### src/rtl/rv_multicycle_ctrl_if.sv
// rtl/rv_multicycle_ctrl_if.sv - handshake and control-strobe bundle between the sequencer and the datapath/memories
interface rv_multicycle_ctrl_if #(
    parameter int CNT_W = 32
);
    logic [31:0]      inst;
    logic             branch_taken;
    logic             imem_ready;
    logic             dmem_ready;
    logic             imem_req;
    logic             dmem_req;
    logic             dmem_we;
    logic             ir_we;
    logic             pc_we;
    logic             pc_sel;
    logic             reg_we;
    logic [1:0]       alu_op;
    logic [1:0]       wb_sel;
    logic             illegal;
    logic             bus_err;
    logic [CNT_W-1:0] instret;

    modport master (
        input  inst, branch_taken, imem_ready, dmem_ready,
        output imem_req, dmem_req, dmem_we, ir_we, pc_we, pc_sel, reg_we,
               alu_op, wb_sel, illegal, bus_err, instret
    );

    modport slave (
        output inst, branch_taken, imem_ready, dmem_ready,
        input  imem_req, dmem_req, dmem_we, ir_we, pc_we, pc_sel, reg_we,
               alu_op, wb_sel, illegal, bus_err, instret
    );
endinterface

### src/rtl/rv_multicycle_ctrl.sv
// rtl/rv_multicycle_ctrl.sv - RV32I multi-cycle FETCH/DECODE/EXEC/MEM/WB control sequencer
// Traps on illegal opcodes and memory timeouts; counts retired instructions.
module rv_multicycle_ctrl #(
    parameter int MEM_TIMEOUT = 255,
    parameter int CNT_W       = 32
) (
    input  logic                clk,
    input  logic                rst,
    rv_multicycle_ctrl_if.master ctl
);
    localparam int            TW      = $clog2(MEM_TIMEOUT + 1);
    localparam logic [TW-1:0] TO_LAST = TW'(MEM_TIMEOUT - 1);

    localparam logic [6:0] OP_R     = 7'b0110011;
    localparam logic [6:0] OP_I     = 7'b0010011;
    localparam logic [6:0] OP_LOAD  = 7'b0000011;
    localparam logic [6:0] OP_STORE = 7'b0100011;
    localparam logic [6:0] OP_BR    = 7'b1100011;
    localparam logic [6:0] OP_JAL   = 7'b1101111;
    localparam logic [6:0] OP_JALR  = 7'b1100111;
    localparam logic [6:0] OP_LUI   = 7'b0110111;

    typedef enum logic [2:0] {
        S_FETCH  = 3'd0,
        S_DECODE = 3'd1,
        S_EXEC   = 3'd2,
        S_MEM    = 3'd3,
        S_WB     = 3'd4,
        S_TRAP   = 3'd7
    } state_t;

    state_t           state_q, state_d;
    logic [6:0]       op_q, op_d;
    logic [TW-1:0]    tmo_q, tmo_d;
    logic             run_q;
    logic             illegal_q, illegal_d;
    logic             bus_err_q, bus_err_d;
    logic [CNT_W-1:0] instret_q;

    logic       imem_req, dmem_req, dmem_we, ir_we, pc_we, pc_sel, reg_we;
    logic [1:0] alu_op, wb_sel;
    logic       opc_legal;
    logic       is_jump;

    always_comb begin
        opc_legal = 1'b0;
        case (ctl.inst[6:0])
            OP_R, OP_I, OP_LOAD, OP_STORE, OP_BR, OP_JAL, OP_JALR, OP_LUI: opc_legal = 1'b1;
            default: opc_legal = 1'b0;
        endcase
    end

    assign is_jump = (op_q == OP_JAL) || (op_q == OP_JALR);

    always_comb begin
        state_d   = state_q;
        op_d      = op_q;
        tmo_d     = '0;
        illegal_d = illegal_q;
        bus_err_d = bus_err_q;
        imem_req  = 1'b0;
        dmem_req  = 1'b0;
        dmem_we   = 1'b0;
        ir_we     = 1'b0;
        pc_we     = 1'b0;
        pc_sel    = 1'b0;
        reg_we    = 1'b0;
        alu_op    = 2'b00;
        wb_sel    = 2'b00;
        case (state_q)
            // run_q holds off the first fetch until one edge after reset release
            S_FETCH: begin
                if (run_q) begin
                    imem_req = 1'b1;
                    if (ctl.imem_ready) begin
                        ir_we   = 1'b1;
                        state_d = S_DECODE;
                    end else if (tmo_q == TO_LAST) begin
                        state_d   = S_TRAP;
                        bus_err_d = 1'b1;
                    end else begin
                        tmo_d = tmo_q + 1'b1;
                    end
                end
            end
            S_DECODE: begin
                op_d = ctl.inst[6:0];
                if (opc_legal) begin
                    state_d = S_EXEC;
                end else begin
                    state_d   = S_TRAP;
                    illegal_d = 1'b1;
                end
            end
            S_EXEC: begin
                case (op_q)
                    OP_R, OP_I: alu_op = 2'b10;
                    OP_BR:      alu_op = 2'b01;
                    OP_LUI:     alu_op = 2'b11;
                    default:    alu_op = 2'b00;
                endcase
                if (op_q == OP_BR) begin
                    pc_we   = 1'b1;
                    pc_sel  = ctl.branch_taken;
                    state_d = S_FETCH;
                end else if (op_q == OP_LOAD || op_q == OP_STORE) begin
                    state_d = S_MEM;
                end else begin
                    state_d = S_WB;
                end
            end
            S_MEM: begin
                dmem_req = 1'b1;
                dmem_we  = (op_q == OP_STORE);
                if (ctl.dmem_ready) begin
                    if (op_q == OP_STORE) begin
                        pc_we   = 1'b1;
                        state_d = S_FETCH;
                    end else begin
                        state_d = S_WB;
                    end
                end else if (tmo_q == TO_LAST) begin
                    state_d   = S_TRAP;
                    bus_err_d = 1'b1;
                end else begin
                    tmo_d = tmo_q + 1'b1;
                end
            end
            S_WB: begin
                reg_we  = 1'b1;
                wb_sel  = (op_q == OP_LOAD) ? 2'b01 : (is_jump ? 2'b10 : 2'b00);
                pc_we   = 1'b1;
                pc_sel  = is_jump;
                state_d = S_FETCH;
            end
            S_TRAP: state_d = S_TRAP;
            default: state_d = S_FETCH;
        endcase
    end

    always_ff @(posedge clk or negedge rst) begin
        if (!rst) begin
            state_q   <= S_FETCH;
            op_q      <= '0;
            tmo_q     <= '0;
            run_q     <= 1'b0;
            illegal_q <= 1'b0;
            bus_err_q <= 1'b0;
            instret_q <= '0;
        end else begin
            state_q   <= state_d;
            op_q      <= op_d;
            tmo_q     <= tmo_d;
            run_q     <= 1'b1;
            illegal_q <= illegal_d;
            bus_err_q <= bus_err_d;
            if (pc_we) instret_q <= instret_q + 1'b1;
        end
    end

    assign ctl.imem_req = imem_req;
    assign ctl.dmem_req = dmem_req;
    assign ctl.dmem_we  = dmem_we;
    assign ctl.ir_we    = ir_we;
    assign ctl.pc_we    = pc_we;
    assign ctl.pc_sel   = pc_sel;
    assign ctl.reg_we   = reg_we;
    assign ctl.alu_op   = alu_op;
    assign ctl.wb_sel   = wb_sel;
    assign ctl.illegal  = illegal_q;
    assign ctl.bus_err  = bus_err_q;
    assign ctl.instret  = instret_q;
endmodule

### src/flat_wrapper.sv
// flat-port wrapper written by rule: the top's interface ports become plain ports
module rv_multicycle_ctrl_flat 
#(
    parameter int MEM_TIMEOUT = 255,
    parameter int CNT_W       = 32
)
  (clk, rst, ctl_inst, ctl_branch_taken, ctl_imem_ready, ctl_dmem_ready, ctl_imem_req, ctl_dmem_req, ctl_dmem_we, ctl_ir_we, ctl_pc_we, ctl_pc_sel, ctl_reg_we, ctl_alu_op, ctl_wb_sel, ctl_illegal, ctl_bus_err, ctl_instret);
  rv_multicycle_ctrl_if #(.CNT_W(CNT_W)) ctl_i ();
  input  logic clk;
  input  logic rst;
  input wire logic [$bits(ctl_i.inst)-1:0] ctl_inst;
  input wire logic [$bits(ctl_i.branch_taken)-1:0] ctl_branch_taken;
  input wire logic [$bits(ctl_i.imem_ready)-1:0] ctl_imem_ready;
  input wire logic [$bits(ctl_i.dmem_ready)-1:0] ctl_dmem_ready;
  output wire logic [$bits(ctl_i.imem_req)-1:0] ctl_imem_req;
  output wire logic [$bits(ctl_i.dmem_req)-1:0] ctl_dmem_req;
  output wire logic [$bits(ctl_i.dmem_we)-1:0] ctl_dmem_we;
  output wire logic [$bits(ctl_i.ir_we)-1:0] ctl_ir_we;
  output wire logic [$bits(ctl_i.pc_we)-1:0] ctl_pc_we;
  output wire logic [$bits(ctl_i.pc_sel)-1:0] ctl_pc_sel;
  output wire logic [$bits(ctl_i.reg_we)-1:0] ctl_reg_we;
  output wire logic [$bits(ctl_i.alu_op)-1:0] ctl_alu_op;
  output wire logic [$bits(ctl_i.wb_sel)-1:0] ctl_wb_sel;
  output wire logic [$bits(ctl_i.illegal)-1:0] ctl_illegal;
  output wire logic [$bits(ctl_i.bus_err)-1:0] ctl_bus_err;
  output wire logic [$bits(ctl_i.instret)-1:0] ctl_instret;
  assign ctl_i.inst = ctl_inst;
  assign ctl_i.branch_taken = ctl_branch_taken;
  assign ctl_i.imem_ready = ctl_imem_ready;
  assign ctl_i.dmem_ready = ctl_dmem_ready;
  assign ctl_imem_req = ctl_i.imem_req;
  assign ctl_dmem_req = ctl_i.dmem_req;
  assign ctl_dmem_we = ctl_i.dmem_we;
  assign ctl_ir_we = ctl_i.ir_we;
  assign ctl_pc_we = ctl_i.pc_we;
  assign ctl_pc_sel = ctl_i.pc_sel;
  assign ctl_reg_we = ctl_i.reg_we;
  assign ctl_alu_op = ctl_i.alu_op;
  assign ctl_wb_sel = ctl_i.wb_sel;
  assign ctl_illegal = ctl_i.illegal;
  assign ctl_bus_err = ctl_i.bus_err;
  assign ctl_instret = ctl_i.instret;
  rv_multicycle_ctrl #(.MEM_TIMEOUT(MEM_TIMEOUT), .CNT_W(CNT_W)) u_core (.clk(clk), .rst(rst), .ctl(ctl_i));
endmodule
### config.mk
export PLATFORM = asap7
export DESIGN_NAME = rv_multicycle_ctrl_flat
export DESIGN_NICKNAME = d
export VERILOG_FILES = /design/src/rtl/rv_multicycle_ctrl_if.sv /design/src/rtl/rv_multicycle_ctrl.sv /design/src/flat_wrapper.sv
export SDC_FILE = /design/constraint.sdc
export NUM_CORES = 1
export LEC_CHECK = 0
export BUFFER_PORTS_ARGS = -buffer_cell BUFx4_ASAP7_75t_R
export CAP_MARGIN = 30
export CORE_ASPECT_RATIO = 1.5
export CORE_MARGIN = 0.75
export CORE_UTILIZATION = 55
export CORNER = TC
export DETAILED_ROUTE_END_ITERATION = 16
export PLACE_DENSITY = 0.8
export SYNTH_ARGS = -nofsm -noshare
export SYNTH_HDL_FRONTEND = slang
export SYNTH_SLANG_ARGS = --single-unit
### constraint.sdc
# times in ps, capacitances in fF
create_clock -name clk -period 1010 [get_ports clk]
set_input_delay 151.5 -clock clk [delete_from_list [all_inputs] [get_ports clk]]
set_output_delay 151.5 -clock clk [all_outputs]
set_load 0.5 [all_outputs]
======== Word-level counts from Yosys, hierarchy flattened ========
Cells that the tools add are included.
cells by class
  add/sub/neg operators ................... 2
  eq/ne operators ......................... 25
  multiplexer cells ....................... 39
  bitwise logic cells ..................... 1
  reductions and logical operators ........ 8
operator list
  operator               count
  $eq 7x6->1 const B     6
  $eq 7x7->1 const B     6
  $add 32x1->32 const B  1
  $mux 8                 4
  $mux 3                 8
  $mux 1                 17
  $pmux 8 s2             1
  $pmux 3 s5             1
  $eq 7x2->1 const B     2
  $eq 7x5->1 const B     2
  $add 8x1->8 const B    1
  $eq 8x8->1 const B     1
  $mux 2                 4
  $reduce_or 8->1        1
  $eq 3x2->1 const B     2
  $eq 3x3->1 const B     2
  $pmux 2 s3             1
  $ne 2x2->1 const B     2
  $pmux 1 s2             2
  $reduce_and 4->1       1
  $eq 3x1->1 const B     1
  $logic_not 3->1        1
  $pmux 1 s3             1
  $logic_or 1x1->1       2
  other kinds (5)        5
word-level totals
  bits in registers ....................... 53
  input port bits ......................... 37
  output and inout bits ................... 45
  logic and storage cells ................. 82

======== Longest topological paths before layout ========
  depth in word-level cells ............... 5
  mapped depth ............................ 8
  gate-level depth less buffers ........... 7

======== Worst setup path after synthesis ========
OpenSTA, ideal clock, no wires.
  path type ............................... input to output
  from .................................... input ctl_dmem_ready
  to ...................................... output ctl_pc_we
  arrival ................................. 244.1 ps
  data required time ...................... 858.5 ps
  slack ................................... 614.4 ps
  cell stages on the path ................. 4
  path buffers ............................ 0
  cells stage by stage .................... AND3x1 AOI22x1 AND2x2 INVx1
on the way
  longest elaborated chain between the ends .. 2
RTL lines
  item                RTL line                   RTL
  start: declaration  flat_wrapper.sv:14         input wire logic [$bits(ctl_i.dmem_ready)-1:0] ctl_dmem_ready;
  $mux 1              rv_multicycle_ctrl.sv:115  if (ctl.dmem_ready) begin
  $pmux 1 s3          rv_multicycle_ctrl.sv:70   case (state_q)
  end: declaration    flat_wrapper.sv:19         output wire logic [$bits(ctl_i.pc_we)-1:0] ctl_pc_we;
Every way passes these cells.

======== Final worst setup path ========
  from .................................... register u_core.state_q[2]
  to ...................................... output ctl_pc_we
on the way
  longest elaborated chain between the ends .. 2
  elaborated cells on any way between the ends .. 4
  classes of those cells .................. eq/ne (3); mux (1)
RTL lines
  item                                      RTL line                   RTL
  start: declaration                        rv_multicycle_ctrl.sv:32   state_t state_q, state_d;
  start signal: assignment                  rv_multicycle_ctrl.sv:151  state_q <= state_d;
  $eq 3x3->1 or $eq 3x2->1 (tied branches)  rv_multicycle_ctrl.sv:70
  $pmux 1 s3 *                              rv_multicycle_ctrl.sv:70
Mark *: on every way between the ends. The rest lies on a longest branch, timed or not.

==> metrics.md <==
| Metric | Value |
|---|---|
| Run status | finished, final reports clean |
| DIE WIDTH | 8.697 um |
| Sequential fraction of the synthesis area | 0.4701 |
| Postcts setup bufs | 0 |
| Number of slew-limit violations in the final report | 0 |
| Slew at the pin closest to its max-slew limit | 134.7 ps |
| Share of flip-flops with an asynchronous set or reset | 1.000 |
| Leading area contributor after synthesis | DFFASRHQNx1_ASAP7_75t_R |
| Endpoint kind of the worst setup timing path | output port |
| Total core area | 75.63 um^2 |
| Gpl congestion | 0.5408 |
| Max-slew headroom | 0.5791 |
| Area share of the largest cell type after synthesis | 0.4701 |
| Count of buffers from port buffering | 56 |
| Cell count after synthesis | 299 |
| Setup Skew | 6.861 ps |
| Fraction of final layout cells with drive strength greater than 1 | 0.3015 |
| IR drop worst, VDD | 1396 uV |
| Buffer depth of the longest clock path | 2 |
| Post-route minimum period | 546.2 ps |
| Routed len/inst | 1.457 um |
| Hold/Removal Path Class | reg2reg |
| Most numerous cell types in the synthesized netlist | INVx1_ASAP7_75t_R, DFFASRHQNx1_ASAP7_75t_R, XNOR2x2_ASAP7_75t_R |
| Die footprint | 106.9 um^2 |
| Number of different library cells in the post-synthesis netlist | 24 |
| Num CTS Buffers | 5 |
| Share of the cycle needed by the critical path after routing | 0.5408 |
| Data required time of the worst path | 859 ps |
| Final hold slack | 56.68 ps |
| CTS tree | done |
| Sinks on Clock Net | 53 |
| Clock-pin slew reported for the worst setup and hold paths after clock tree synthesis | 45 ps |
| Setup tns final | 0 ps |
| Most used DFF post-synth | DFFASRHQNx1_ASAP7_75t_R |
| Cts repair resizes | 0 |
| Worst Path Arrival | 395 ps |
| PnR worst setup slack | 463.8 ps |
| Number of design rule violations left after detail routing | 0 |
| Gr ovfl total | 0 |
| Number of setup violations in the final report | 0 |
| Antenna cell count | 0 |
| DR WL M3 | 386 um |
| Hold Violations, Final | 0 |
| Maximum level of the CTS H-tree | 2 |
| Remaining antenna violation count after routing | 0 |
| Wire length the detailed router placed on M2 | 237 um |
| Total leakage power | 43.54 nW |
| Startpoint of the worst setup timing path | u_core.state_q[2] |
| Highest metal layer used by the detailed router | M5 |
| Kind of start point of the critical path | flop |
| Area delta synth->final | 24.91% |
| Number of core rows | 39 |
| Post-placement setup slack | 491.1 ps |
| Reg-to-reg critical path startpoint | u_core.ctl.instret[4] |
| Start-to-end type of the worst setup path | reg2out |
| Register bit count reported by yosys | 53 |
| HPWL Detailed | 552.2 um |
| Insertion delay of the later-clocked pin in the worst-skew pair | 59 ps |
| Initial Utilization | 0.5651 |
| Number of nets in the finished design | 444 |
| Detailed router's first-iteration violation count | 59 |
| Overall via count from detail_route | 2986 |
| Library cell with the highest instance count after synthesis | INVx1_ASAP7_75t_R |
| Largest cells by area after synthesis | DFFASRHQNx1_ASAP7_75t_R, XNOR2x2_ASAP7_75t_R, INVx1_ASAP7_75t_R |
| Detail-routed via count per cell | 6.144 |
| Average cell area after synthesis | 0.1429 um^2 |
| Length of the first detailed-routing pass in iterations | 3 |
| Cell Pwr Density | 3571 nW/um^2 |
| Post-Syn Area | 42.73 um^2 |
| Max Freq | 1831 MHz |
| Combined global-route utilization of all metal layers | 0.08716 |
| Pin count of the biggest net entering global routing | 54 |
| Startpoint of the lowest-slack hold path | u_core.ctl.bus_err |
| Global-route wire length before repair | 1246 um |
| Overall Power | 0.1906 mW |
| Max-cap viol count | 0 |
| IO Count | 82 |
| Number of buffers added to fix hold violations after cts | 0 |
| Crit Path Max Fanout | 21 |
| M4 routed wirelength | 47 um |
| Overall routed net length | 708 um |
| Clock tree root buffer cell | BUFx2_ASAP7_75t_R |
| Setup repair after global routing missed its margin | no |
| Die H | 12.30 um |
| Ys Warns | 1 |
| Number of global-route vias before repair | 2946 |
-- worst max-delay path: stages (launching register included) --
cell                     delay [ps]
DFFASRHQNx1_ASAP7_75t_R          95
AND2x2_ASAP7_75t_R               38
AND5x1_ASAP7_75t_R               28
AOI22x1_ASAP7_75t_R              26
AND2x2_ASAP7_75t_R               60
INVx1_ASAP7_75t_R                44
BUFx4_ASAP7_75t_R                41
-- cells by family after synthesis --
family | count (synthesis) | share of synthesized area
XOR/XNOR | 32 | 0.1208
AO/OA/AOI/OAI | 39 | 0.09280
AND/OR/NAND/NOR | 111 | 0.2453
buffers and inverters | 63 | 0.06994
flip-flops | 53 | 0.4701
other | 1 | 0.001024
-- routing by layer --
layer  global-route usage  vias to the layer above
M6                      0                        0
M1                      -                     1146
M2                 0.1707                     1642
M4                0.02373                       38
M3                 0.1948                      160
M7                      0                        -
M5                0.03466                        0
-- where the power goes --
group | internal [mW] | switching [mW] | leakage (nW)
clock | 0.0158 | 0.0190 | 1.13
sequential | 0.0671 | 0.0162 | 9.53
combinational | 0.0382 | 0.0343 | 32.9
-- stage by stage --
stage / cell area (um^2) / util / instances
finish: 53.38 / 0.7058 / 486
global route: 53.38 / 0.7058 / 486
CTS: 53.38 / 0.7058 / 486
detailed placement: 52.46 / 0.6937 / 478
global placement: 52.46 / 0.6937 / 478
floorplan: 45.05 / - / 352
-- sequential cells by signal, summed over array words and instances (netlist names) --
name / count
u_core.ctl.instret: 32
u_core.tmo_q: 8
u_core.op_q: 7
u_core.state_q: 3
u_core.ctl.bus_err: 1
u_core.ctl.illegal: 1
u_core.run_q: 1
-- cell type report --
type	count	area, um^2
Clock buffer	8	0.9185
Fill cell	412	22.25
Inverter	55	2.406
Multi-Input combinational cell	182	19.61
Sequential cell	53	20.09
Tap cell	78	2.274
Tie cell	54	2.362
Timing Repair Buffer	56	5.715
-- path summary, 6_finish.rpt --
check                                    endpoint  slack (ps)  cells past startpoint
setup reg to reg           u_core.ctl.instret[28]         613                      6
hold reg to reg                u_core.ctl.bus_err          57                      1
setup / recovery                        ctl_pc_we         464                      6
min in group asynchronous         u_core.tmo_q[4]         105                      1
max in group asynchronous  u_core.ctl.instret[14]         865                      1
hold / removal                 u_core.ctl.bus_err          57                      1
-- placed cells by master, fill, tap and decap left out, types with 3 or more instances in the layout --
master                   count
OR5x1_ASAP7_75t_R            9
AND2x2_ASAP7_75t_R          12
DFFASRHQNx1_ASAP7_75t_R     53
NOR2x1_ASAP7_75t_R          17
BUFx4_ASAP7_75t_R           56
AND3x1_ASAP7_75t_R          16
AND4x1_ASAP7_75t_R           5
INVx1_ASAP7_75t_R           55
OAI21x1_ASAP7_75t_R          6
OR2x2_ASAP7_75t_R            8
OR4x1_ASAP7_75t_R           16
OA211x2_ASAP7_75t_R          3
BUFx2_ASAP7_75t_R            5
NAND2x1_ASAP7_75t_R          7
AO21x1_ASAP7_75t_R          19
OA21x2_ASAP7_75t_R           6
AOI21x1_ASAP7_75t_R          3
TIEHIx1_ASAP7_75t_R         54
OR3x1_ASAP7_75t_R           17
XNOR2x2_ASAP7_75t_R         28
No activity file was read; power rests on OpenSTA's default activity.
